$ cat config.mk
export PLATFORM = asap7
export DESIGN_NAME = lmsm_sequencer
export DESIGN_NICKNAME = d
export VERILOG_FILES = /design/src/rtl/lmsm_sequencer.sv
export SDC_FILE = /design/constraint.sdc
export NUM_CORES = 1
export LEC_CHECK = 0
export BUFFER_PORTS_ARGS = -buffer_cell BUFx4_ASAP7_75t_R
export CAP_MARGIN = 10
export CORE_ASPECT_RATIO = 1.1
export CORE_MARGIN = 1.2
export CORE_UTILIZATION = 41
export CORNER = BC
export DETAILED_ROUTE_END_ITERATION = 8
export HOLD_SLACK_MARGIN = 2.0
export PLACE_DENSITY_LB_ADDON = 0.05
export SKIP_CTS_REPAIR_TIMING = 1
export SLEW_MARGIN = 10
export SYNTH_ARGS = -nofsm -noshare
export SYNTH_HDL_FRONTEND = slang
export SYNTH_SLANG_ARGS = --single-unit
$ cat constraint.sdc
# times in ps, capacitances in fF
create_clock -name clk -period 337 [get_ports clk]
set_input_delay 16.85 -clock clk [delete_from_list [all_inputs] [get_ports clk]]
set_output_delay 16.85 -clock clk [all_outputs]
set_load 2 [all_outputs]
$ cat src/rtl/lmsm_sequencer.sv
// LM/SM sequencer: expands one load/store-multiple instruction into a stream of
// single-register micro-ops, lowest register first, while holding fetch.
module lmsm_sequencer #(
    parameter int MASK_W = 8,
    localparam int IDX_W = $clog2(MASK_W)
) (
    input  logic              clk,
    input  logic              reset,
    input  logic              start,
    input  logic              is_sm_in,
    input  logic [MASK_W-1:0] mask_in,
    input  logic              hold,
    input  logic              flush,
    output logic              busy,
    output logic              stall_if,
    output logic              uop_valid,
    output logic              uop_is_store,
    output logic [IDX_W-1:0]  uop_reg,
    output logic [IDX_W-1:0]  uop_offset,
    output logic              uop_last,
    output logic              done
);

    typedef enum logic {IDLE, ISSUE} state_t;

    state_t            state;
    logic [MASK_W-1:0] mask_rem;
    logic [IDX_W-1:0]  cnt;
    logic              is_sm;
    logic [IDX_W-1:0]  low_idx;
    logic              one_left;

    // Descending scan so the last hit wins, leaving the lowest set bit.
    always_comb begin
        low_idx = '0;
        for (int i = MASK_W - 1; i >= 0; i--) begin
            if (mask_rem[i]) begin
                low_idx = IDX_W'(i);
            end
        end
    end

    assign one_left = (mask_rem != '0) && ((mask_rem & (mask_rem - MASK_W'(1))) == '0);

    assign busy         = (state == ISSUE);
    assign uop_valid    = busy;
    assign uop_is_store = busy & is_sm;
    assign uop_reg      = busy ? low_idx : '0;
    assign uop_offset   = busy ? cnt : '0;
    assign uop_last     = busy & one_left;

    // Flush always releases fetch so the redirected stream is not blocked.
    always_comb begin
        stall_if = 1'b0;
        if (!flush) begin
            if (state == IDLE) begin
                stall_if = start && (mask_in != '0);
            end else begin
                stall_if = !one_left || hold;
            end
        end
    end

    always_ff @(posedge clk) begin
        if (reset) begin
            state    <= IDLE;
            mask_rem <= '0;
            cnt      <= '0;
            is_sm    <= 1'b0;
            done     <= 1'b0;
        end else if (flush) begin
            state    <= IDLE;
            mask_rem <= '0;
            cnt      <= '0;
            done     <= 1'b0;
        end else begin
            done <= 1'b0;
            case (state)
                IDLE: begin
                    if (start) begin
                        if (mask_in != '0) begin
                            mask_rem <= mask_in;
                            is_sm    <= is_sm_in;
                            cnt      <= '0;
                            state    <= ISSUE;
                        end else begin
                            done <= 1'b1;
                        end
                    end
                end
                ISSUE: begin
                    if (!hold) begin
                        mask_rem <= mask_rem & (mask_rem - MASK_W'(1));
                        if (one_left) begin
                            cnt   <= '0;
                            state <= IDLE;
                            done  <= 1'b1;
                        end else begin
                            cnt <= cnt + IDX_W'(1);
                        end
                    end
                end
                default: state <= IDLE;
            endcase
        end
    end

endmodule

# --- Word level (Yosys, flattened, before mapping) ---
# Index checks and enable logic that the tools add are counted.
word_totals:
  output_inout_bits: 12
  reg_bits: 14
op_classes:
  n_addsub: 2
  n_reduce_logical: 10
  mux: 31
  bitwise: 5
  eq_ne: 3
ops:
  columns: ["operator", "count"]
  rows:
  - ["3-bit two-way mux", 14]
  - ["8-bit two-way mux", 3]
  - ["8-bit case mux with 2 select lines", 1]
  - ["8-bit nonzero test", 2]
  - ["1-bit two-way mux", 10]
  - ["8-bit bitwise AND", 1]
  - ["8-bit logical NOT", 1]
  - ["8-bit by 1-bit subtractor with 8-bit output (second input constant)", 1]
  - ["3-bit case mux with 2 select lines", 1]
  - ["2-bit inequality test (second input constant)", 2]
  - ["1-bit case mux with 2 select lines", 2]
  - ["4-bit AND reduction", 1]
  - ["3-bit by 1-bit adder with 3-bit output (second input constant)", 1]
  - ["3-bit AND reduction", 1]
  - ["1-bit bitwise AND", 2]
  - ["1-bit logical AND", 2]
  - ["2-bit by 1-bit inequality test with 1-bit output (second input constant)", 1]
  - ["1-bit NOT", 2]
  - ["2-bit OR reduction", 1]
  - ["1-bit logical NOT", 1]
  - ["1-bit logical OR", 1]

# --- Longest topological paths before layout ---
# Gate-level depths: netlist (run 1).
logic_depth:
  depth_word: 9
  ltp_mapped: 7

# --- Worst setup path after synthesis (run 1) ---
# OpenSTA, ideal clock, no wires.
synth_timing:
  path_kind: "register -> register"
  startpoint: "register mask_rem[2]"
  endpoint: "register cnt[1]"
  stages_incl_launch_ff: 8
  arrival_time_ps: 177.1
  path_slack_ps: 149.8
  required_time_ps: 326.9
  setup_ps: 10.1
  cell_sequence: "DFFHQNx1 > BUFx6f > AND4x1 > BUFx6f > AND3x1 > OA222x2 > NAND3x2 > OA211x2"
synth_via:
  elab_chain_cells: 7
synth_rtl:
  columns: ["item", "line", "source"]
  rows:
  - ["start, declared", "27", "logic [MASK_W-1:0] mask_rem;"]
  - ["start signal, assigned", "82", "mask_rem <= mask_in;"]
  - ["start signal, assigned", "93", "mask_rem <= mask_rem & (mask_rem - MASK_W'(1));"]
  - ["8-bit by 1-bit subtractor with 8-bit output", "43", "assign one_left = (mask_rem != '0) && ((mask_rem & (mask_rem - MASK_W'(1))) == '0);"]
  - ["8-bit bitwise AND", "43", null]
  - ["8-bit logical NOT", "43", null]
  - ["1-bit logical AND (*)", "43", null]
  - ["3-bit two-way mux (*)", "94", "if (one_left) begin"]
  - ["3-bit two-way mux (*)", "92", "if (!hold) begin"]
  - ["3-bit case mux with 2 select lines (*)", "78", "case (state)"]
  - ["end signal, assigned", "99", "cnt <= cnt + IDX_W'(1);"]
  - ["end, declared", "28", "logic [IDX_W-1:0] cnt;"]
# Every way passes the cells marked *; elsewhere a longest branch is shown, timed or not. The select of a mux whose other input is x is not followed.
# A chain may end at the register's enable or synchronous reset.

# --- Worst setup path after layout (run 1) ---
layout_timing:
  startpoint: "register state (netlist: busy)"
  endpoint: "output stall_if"
layout_via:
  elab_chain_cells: 2
layout_rtl:
  columns: ["item", "line", "source"]
  rows:
  - ["start, declared", "26", "state_t state;"]
  - ["start signal, assigned", "66", "state <= IDLE;"]
  - ["start signal, assigned", "72", "state <= IDLE;"]
  - ["start signal, assigned", "85", "state <= ISSUE;"]
  - ["1-bit two-way mux", "56", "if (state == IDLE) begin"]
  - ["1-bit two-way mux", "55", "if (!flush) begin"]
  - ["end, declared", "15", "output logic stall_if,"]
# No other way between the ends.

==> out/qor.yml, run 1 <==
status: "finished clean"
cts_buffers: 3
start_kind: "register"
cts_buffer_depth: 2
clock_sinks: 14
drt_iter0_markers: 11
setup_viol: 0
holdWs_ps: 3.10
path_clk_slew_ps: 19
finalWirelength_um: 286
final.min_clock_period_ps: 262
n_antenna_cell: 0
areaGrowthSynthToFinish_pct: 28.3
syn_nets: 126
coreArea_um2: 30.6
synth_top_area_share_pct: 30.3
wl_m4_um: 29
rsz0062_at_grt: "false"
cts-root-buf: "BUFx2"
hold_class: "primary input to register"
end_kind: "output port"
skew_ps: 1.98
via_count: 1077
critical_path_class: "register to output port"
hold_viol_final: 0
dp_cells: 174
slew_viol_final: 0
multi_input_comb_area_um2: 8.27
drtAntennaViolNets: 0
die_h_um: 8.42
insertion_delay_ps: 31
fillCellCount: 172
yosysWarnings: 1
grtUsageTotal_pct: 5.58
dieArea_um2: 66.2
grt_pass1_vias: 1030
place_congestion: 0.462
ys_ff_latch: 14
wl_per_cell_um: 1.58
stdcell_count: 181
top_level_ports: 26
vias_per_cell: 5.95
tns_ps: 0
syn_avg_cell_area_um2: 0.120
start_util_pct: 44.0
max-slew-margin-rel_pct: 69.4
grt_first_pass_wirelength_um: 463
power.leakage_nw: 10.9
fp-row-count: 21
die_x_um: 7.87
m2_length_um: 104
wl_m3_um: 141
synth_area_leaders: "DFFHQNx1 30%, AND3x1 7.1%, AND2x2 6.5%"
total_power_mw: 0.147
drive_gt1_share_pct: 41.7
synth.largest_area_cell: "DFFHQNx1"
critPathRequiredTime_ps: 320
tightest_slew_ps: 98.0
yosysSeqAreaShare_pct: 30.3
worstPathMaxFanout: 13
io_buffers: 25
synthCells: 112
grt_start_max_net_pins: 14
cts_tree: "built"
drc_errors: 0
final_nets: 154
powerDensity_nw_per_um2: 8470
hpwlAfterDp_um: 240
max_freq_ghz: 3.82
finalCritPeriodShare_pct: 77.7
regArea_um2: 4.08
firstDrtPassIters: 2
maxCapViolations: 0
grt-ovfl-total: 0
htreeDepth: 1
vdd_ir_drop_max_mv: 4.27
synth_cell_types: 25
syn_area_um2: 13.5
crit_arrival_ps: 245
-- synth_stat cells --
master,instances
INVx2,1
DFFHQNx1,14
XNOR2x2,2
AOI21x1,5
MAJx2,1
OA21x2,3
NAND2x1,6
AO21x1,9
OA211x2,2
AND3x1,11
AOI211x1,1
OR4x1,2
AND4x1,1
AO31x2,1
BUFx6f,2
OA222x2,1
NOR2x1,6
AO32x1,6
BUFx2,3
OAI21x1,6
INVx1,13
OR3x1,1
OR2x2,4
AND2x2,10
NAND3x2,1
-- cells in the final DEF, fill, tap and decap left out, types with 3 or more instances in the layout --
| cell | instances |
|---|---|
| OA21x2 | 3 |
| AND2x2 | 10 |
| AND3x1 | 11 |
| BUFx2 | 6 |
| NOR2x1 | 6 |
| INVx1 | 13 |
| AO21x1 | 9 |
| NAND2x1 | 6 |
| AO32x1 | 6 |
| OR2x2 | 4 |
| DFFHQNx1 | 14 |
| BUFx4 | 25 |
| AOI21x1 | 5 |
| OAI21x1 | 6 |
-- report_power, final --
part	switching [mW]	internal, mW
Combinational	0.0178	0.0207
Clock	0.0201	0.0191
Sequential	0.00385	0.0650
Total	0.0417	0.105
-- sequential cells by signal, summed over array words and instances, names as in the netlist --
name      cells
busy          1
is_sm         1
cnt           3
mask_rem      8
done          1
-- worst max-delay path, stage by stage (launching register included) --
cell and delay (ps):
DFFHQNx1 79, INVx2 26, AND2x2 21, OA222x2 25, NAND3x2 19, AND3x1 20
BUFx4 19
-- final cells by class --
class,count,area share (%)
multi-input combinational,79,47.8
sequential,14,23.6
timing repair buffer,28,16.0
tap,42,7.08
inverter,14,3.62
clock buffer,4,1.94
-- per-layer routing --
| metal | GRT usage (%) | part of all wire [%] |
|---|---|---|
| M2 | 10.8 | 36 |
| M6 | 0 | 0 |
| M7 | 0 | 0 |
| M3 | 11.5 | 49 |
| M4 | 2.82 | 10 |
| M5 | 2.15 | 3.5 |
-- per-stage QoR --
step / instance area, um2 / utilization, % / setup slack, ps
global route: 17.3 / 56.5 / 65.6
floorplan: 13.5 / - / 150
global placement: 16.8 / 54.7 / 115
finish: 17.3 / 56.5 / 75.1
detailed placement: 16.8 / 54.7 / 111
CTS: 17.1 / 55.8 / 76.0
-- logic make-up after synthesis --
kind of cell | Yosys count | share of synthesized area, %
DFF | 14 | 30.3
and+or+nand+nor | 42 | 29.1
adders and majority gates | 1 | 0.973
xor gates and xnor gates | 2 | 2.38
buffers and inverters | 19 | 8.43
AOI/OAI and AO/OA | 34 | 28.9
-- final timing paths --
check	from	end	slack, ps	cells past startpoint
max	busy	stall_if	75	6
min	mask_in[4]	mask_rem[4]	3	2
max reg2reg	busy	cnt[1]	114	5
min reg2reg	is_sm	is_sm	47	2
Note: power is estimated with default switching activity, not from simulation.
==> inputs of run 2 (changes only) <==
--- a/config.mk
+++ b/config.mk
@@ -5,6 +5,7 @@
 export SDC_FILE = /design/constraint.sdc
 export NUM_CORES = 1
 export LEC_CHECK = 0
+export ABC_AREA = 1
 export BUFFER_PORTS_ARGS = -buffer_cell BUFx4_ASAP7_75t_R
 export CAP_MARGIN = 10
 export CORE_ASPECT_RATIO = 1.1
==> constraint.sdc (replaced) <==
# times in ps, capacitances in fF
create_clock -name clk -period 270 [get_ports clk]
set_input_delay 13.5 -clock clk [delete_from_list [all_inputs] [get_ports clk]]
set_output_delay 13.5 -clock clk [all_outputs]
set_load 2 [all_outputs]
==> out/qor.yml, run 2 <==
syn_nets: 160  # +27%
final_cell_area_um2: 20.9  # +21%
synth_top_area_share_pct: 23.9  # -6.4 points
synthArstFlopShare_pct: 0  # unchanged
drtAntennaViolNets: 0  # unchanged
reg2reg_slack_ps: 75  # -39 ps
hpwlAfterDp_um: 256  # +6.8%
cts_buffer_depth: 2  # unchanged
hold_viol_final: 0  # unchanged
p_int_mw: 0.137  # +30%
die_x_um: 8.56  # +8.7%
p_comb_share_pct: 34.3  # +8.0 points
yosysSeqAreaShare_pct: 23.9  # -6.4 points
insertion_delay_ps: 32  # +2 ps
layout_common_cells: "27 x NOR2x1, 25 x BUFx4, 18 x AOI21x1"
power.net_switching_mw: 0.0768  # +84%
start_kind: "register"
top_register: "mask_rem"
finalWirelength_um: 312  # +9.1%
fillCellCount: 218  # +27%
grt_start_max_net_pins: 17  # +3
final_common_cell: "NOR2x1"
yosysWarnings: 1  # unchanged
via_count: 1200  # +11%
postPlaceCellArea_um2: 20.3  # +21%
multi_input_comb_area_um2: 11.2  # +36%
min_to: "mask_rem[0]"
worstPathMaxFanout: 6  # -7
yosysMostFrequentCell: "NOR2x1"
synth_cell_types: 24  # -4.0%
max_freq_ghz: 4.10
cts-root-buf: "BUFx2"
wl_per_cell_um: 1.41  # -11%
maxCapViolations: 0  # unchanged
path_clk_slew_ps: 20  # about the same
min_path_cells: 3  # +1
vdd_ir_drop_max_mv: 1.53  # -64%
vias_per_cell: 5.43  # -8.7%
syn_area_um2: 17.1  # +27%
top_level_ports: 26  # unchanged
critical_path_class: "register to output port"
synth.largest_area_cell: "DFFHQNx1"
clock_sinks: 14  # unchanged
finalCritPeriodShare_pct: 90.3
timing.rr.end: "mask_rem[7]"
drt_iter0_markers: 12  # +1
netSwitchingFraction_pct: 36.0  # +7.5 points
slew_viol_final: 0  # unchanged
drive_gt1_share_pct: 30.6  # -11 points
areaGrowthSynthToFinish_pct: 22.1
synthFlopType: "DFFHQNx1"
worstRegToRegCells: 5  # unchanged
die_h_um: 9.17  # +9.0%
reg_top3: "mask_rem: 8 flops, cnt: 3 flops"
reg2reg_from: "busy"
setup_viol: 0  # unchanged
wl_m3_um: 142  # +0.71%
wl_m4_um: 23  # -21%
final.min_clock_period_ps: 244
grtUsageTotal_pct: 5.21  # -0.37 points
htreeDepth: 1  # unchanged
largest_reg_flops: 8  # unchanged
cts_tree: "built"
m2_length_um: 131  # +26%
hold_class: "primary input to register"
crit_arrival_ps: 230  # -15 ps
tns_ps: 0  # unchanged
p_seq_share_pct: 41.0  # -6.0 points
regArea_um2: 4.08  # unchanged
io_buffers: 25  # unchanged
skew_ps: 2.31  # +0.325 ps
grt_pass1_vias: 1200  # +17%
synthCells: 146  # +30%
critPathRequiredTime_ps: 257  # -64 ps
p_clk_share_pct: 24.7  # -2.0 points
rsz0062_at_grt: "false"
tightest_slew_ps: 78.1  # -20.0 ps
final_nets: 188  # +22%
cp_common_cell: "NOR2x1"
firstDrtPassIters: 2  # unchanged
hold_start: "mask_in[0]"
syn_avg_cell_area_um2: 0.117  # -2.8%
max-slew-margin-rel_pct: 75.6  # +6.2 points
grt-ovfl-total: 0  # unchanged
grt_first_pass_wirelength_um: 537  # +16%
power.leakage_nw: 12.1  # +12%
fp-row-count: 24  # +14%
coreArea_um2: 39.5  # +29%
n_antenna_cell: 0  # unchanged
synthTopCellsByCount: "27 x NOR2x1, 18 x AOI21x1, 17 x INVx1"
slowest_stage: "DFFHQNx1"
status: "finished clean"
place_congestion: 0.482  # +4.3%
synth_area_leaders: "DFFHQNx1 24%, NOR2x1 14%, AOI21x1 12%"
cp_cell_sequence: "NAND2x2, NOR2x2, AOI21x1, NOR2x1, NAND3x1, OAI21x1, NOR2x1, BUFx4"
slowest_delay_ps: 56  # -22 ps
powerDensity_nw_per_um2: 10200  # +21%
ys_ff_latch: 14  # unchanged
cts_buffers: 3  # unchanged
dieArea_um2: 78.5  # +18%
drc_errors: 0  # unchanged
start_util_pct: 43.2  # -0.83 points
end_kind: "output port"
[run 2: cell count changes in the layout (fill, tap and decap cells not counted), moves of 3 or more]
cell     delta
OAI21x1     +4
INVx1       +4
NAND2x2     +3
NAND3x1     +4
AND2x2      -3
AO32x1      -6
AOI21x1    +13
NOR2x2      +3
AND3x1      -8
AO21x1      +3
NOR2x1     +21
OR2x2       -3
NAND2x1     +4
[run 2: layer usage]
layer | GRT usage [%] | vias to the layer above | share of wire [%]
M1 | - | 525 | -
M2 | 11.4 | 616 | 42
M3 | 9.45 | 44 | 46
M4 | 2.35 | 15 | 7.4
M5 | 2.28 | 0 | 4.5
M6 | 0 | 0 | 0
M7 | 0 | - | 0
[run 2: worst max-delay path by stage]
stage                      from        to  cells past startpoint
floorplan           mask_rem[1]  stall_if                      7
global placement    mask_rem[0]  stall_if                      8
detailed placement  mask_rem[2]  stall_if                      8
CTS                 mask_rem[2]  stall_if                      8
global route        mask_rem[2]  stall_if                      8
finish              mask_rem[2]  stall_if                      8
[run 2: cells by family (layout without fill, tap and decap cells)]
logic type / count (synthesis) / after routing / share of synthesized area (%)
and+or+nand+nor: 62 / 62 / 36.2
buffers and inverters: 25 / 52 / 10.4
AOI/OAI and AO/OA: 45 / 45 / 29.5
DFF: 14 / 14 / 23.9
[run 2: critical path, delay by kind of cell (launching register included)]
family | cells | cell delay, ps
flops | 1 | 56
compound gates | 2 | 32
buf+inv | 1 | 19
simple gates | 5 | 89
[run 2: through the flow]
step                hold WS [ps]  worst slack, ps  power [mW]  util, %  std cells
global route                3.10             15.0       0.221     52.8        221
finish                      3.95             26.2       0.214     52.8        221
floorplan                   8.23             88.2       0.151        -        146
detailed placement          25.4             64.6       0.163     51.4        214
global placement            25.2             66.6       0.163     51.4        214
CTS                        -12.2             24.8       0.214     52.2        218
[run 2: power by group through the flow]
stage	Sequential [mW]	Combinational [mW]	Clock (mW)
CTS	0.0875	0.0730	0.0535
detailed placement	0.0906	0.0729	0
finish	0.0875	0.0733	0.0528
floorplan	0.0896	0.0609	0
global route	0.0877	0.0774	0.0561
global placement	0.0905	0.0728	0
[run 2: area by class of cell]
class | instances | share of cell area [%]
inverters | 19 | 4.61
clock buffers | 4 | 1.61
well taps | 48 | 6.71
multi-input cells | 107 | 53.8
repair buffers | 29 | 13.7
flip-flops and latches | 14 | 19.6
==> inputs of run 3 (changes only) <==
==> constraint.sdc (replaced) <==
# times in ps, capacitances in fF
create_clock -name clk -period 220 [get_ports clk]
set_input_delay 11 -clock clk [delete_from_list [all_inputs] [get_ports clk]]
set_output_delay 11 -clock clk [all_outputs]
set_load 2 [all_outputs]
==> out/qor.yml, run 3 (synthesis gave the netlist of run 2 again) <==
hold_start: "start"
cts_buffers: 3  # unchanged
grt_start_max_net_pins: 17  # unchanged
max_freq_ghz: 4.64
hold_viol_final: 0  # unchanged
max-slew-margin-rel_pct: 81.7  # +6.1 points
start_kind: "register"
total_power_mw: 0.276  # +29%
grt-ovfl-total: 0  # unchanged
path_clk_slew_ps: 22  # +2 ps
skew_ps: 2.56  # +0.248 ps
largest_reg_flops: 8  # unchanged
fp-row-count: 24  # unchanged
grtUsageTotal_pct: 5.28  # +0.073 points
top_register: "mask_rem"
timing.rr.end: "cnt[1]"
drt_iter0_markers: 8  # -4
insertion_delay_ps: 32  # about the same
via_count: 1321  # +10%
hold_class: "primary input to register"
n_antenna_cell: 0  # unchanged
finalWirelength_um: 339  # +8.7%
crit_arrival_ps: 205  # -26 ps
clock_sinks: 14  # unchanged
vias_per_cell: 5.50  # +1.4%
place_congestion: 0.483  # +0.25%
final_cell_area_um2: 22.6  # +8.1%
critical_path_class: "register to output port"
final_nets: 207  # +10%
drive_gt1_share_pct: 38.5  # +7.9 points
top_level_ports: 26  # unchanged
power.leakage_nw: 14.3  # +18%
p_seq_share_pct: 38.0  # -3.0 points
dp_cells: 220  # +2.8%
status: "finished clean"
grt_pass1_vias: 1258  # +4.8%
reg2reg_from: "mask_rem[1]"
power.net_switching_mw: 0.0980  # +28%
cts-root-buf: "BUFx2"
final_common_cell: "NOR2x1"
start_util_pct: 43.2  # unchanged
areaGrowthSynthToFinish_pct: 32.0
regArea_um2: 4.08  # unchanged
slew_viol_final: 0  # unchanged
final.min_clock_period_ps: 216
die_h_um: 9.17  # unchanged
min_path_cells: 4  # +1
die_x_um: 8.56  # unchanged
setup_viol: 0  # unchanged
netSwitchingFraction_pct: 35.5  # -0.49 points
grt_first_pass_wirelength_um: 547  # +1.9%
worstPathMaxFanout: 5  # -1
holdWs_ps: 6.50  # +2.55 ps
maxCapViolations: 0  # unchanged
dieArea_um2: 78.5  # unchanged
stdcell_count: 240  # +8.6%
io_buffers: 25  # unchanged
p_comb_share_pct: 38.4  # +4.1 points
p_clk_share_pct: 23.5  # -1.2 points
end_kind: "output port"
drtAntennaViolNets: 0  # unchanged
vdd_ir_drop_max_mv: 2.75  # +79%
coreArea_um2: 39.5  # unchanged
p_int_mw: 0.178  # +30%
reg2reg_slack_ps: 34  # -41 ps
critPathRequiredTime_ps: 209  # -48 ps
powerDensity_nw_per_um2: 12300  # +20%
min_to: "done"
cts_tree: "built"
wl_per_cell_um: 1.41  # about the same
cts_buffer_depth: 2  # unchanged
reg_top3: "mask_rem: 8 flops, cnt: 3 flops"
multi_input_comb_area_um2: 11.2  # unchanged
worstRegToRegCells: 9  # +4
htreeDepth: 1  # unchanged
hpwlAfterDp_um: 265  # +3.6%
fillCellCount: 235  # +7.8%
firstDrtPassIters: 2  # unchanged
layout_common_cells: "27 x NOR2x1, 24 x BUFx4, 19 x BUFx3"
finalCritPeriodShare_pct: 98.0
postPlaceCellArea_um2: 20.8  # +2.6%
tightest_slew_ps: 58.6  # -19.4 ps
rsz0062_at_grt: "true"
post-route-util_pct: 57.0  # +4.3 points
drc_errors: 0  # unchanged
[run 3: changes by cell type in the layout (fill, tap and decap cells not counted)]
cell	change
BUFx4	-1
INVx1	-2
BUFx3	+18
BUFx2	+1
BUFx4f	+1
INVx2	+2
[run 3: power by group through the flow]
| stage | clock network (mW) | logic [mW] | registers (mW) |
|---|---|---|---|
| after global routing | 0.0682 | 0.111 | 0.105 |
| after global placement | 0 | 0.0946 | 0.109 |
| after floorplan | 0 | 0.0748 | 0.110 |
| after detailed placement | 0 | 0.0948 | 0.109 |
| final | 0.0650 | 0.106 | 0.105 |
| after CTS | 0.0655 | 0.0951 | 0.105 |
[run 3: per-layer routing]
metal / wire length (um) / up-vias / track usage, %
M7: 0 / - / 0
M6: 0 / 0 / 0
M5: 12 / 0 / 2.07
M4: 26 / 17 / 2.30
M3: 165 / 47 / 10.1
M2: 135 / 694 / 11.2
M1: - / 563 / -
[run 3: metrics by stage]
step	TNS [ps]	worst slack, ps
5_1_grt	-7.48	-6.57
3_3_place_gp	0	32.2
2_1_floorplan	0	38.3
3_5_place_dp	0	31.0
6_report	0	4.43
4_1_cts	-8.45	-8.45
[run 3: final cells by class]
cell class | instances | area share, %
multi-input cells | 107 | 49.8
repair buffers | 48 | 20.0
flip-flops and latches | 14 | 18.1
well taps | 48 | 6.21
inverters | 19 | 4.40
clock buffers | 4 | 1.49
[run 3: critical path, cell delays in order (launching register included)]
cell and delay, ps:
DFFHQNx1 46, NAND2x2 20, BUFx3 17, OAI21x1 10, NAND2x1 13, NOR2x1 10, NAND3x1 18, OAI21x1 12
NOR2x1 11, BUFx4f 14
[run 3: worst max-delay path by stage]
| stage | cells after the start | slack, ps | startpoint | end |
|---|---|---|---|---|
| 2_1_floorplan | 7 | 38 | mask_rem[1] | cnt[0] |
| 3_3_place_gp | 8 | 32 | mask_rem[3] | stall_if |
| 3_5_place_dp | 8 | 31 | mask_rem[3] | stall_if |
| 4_1_cts | 8 | -8 | mask_rem[3] | stall_if |
| 5_1_grt | 9 | -7 | mask_rem[1] | stall_if |
| 6_report | 9 | 4 | mask_rem[1] | stall_if |
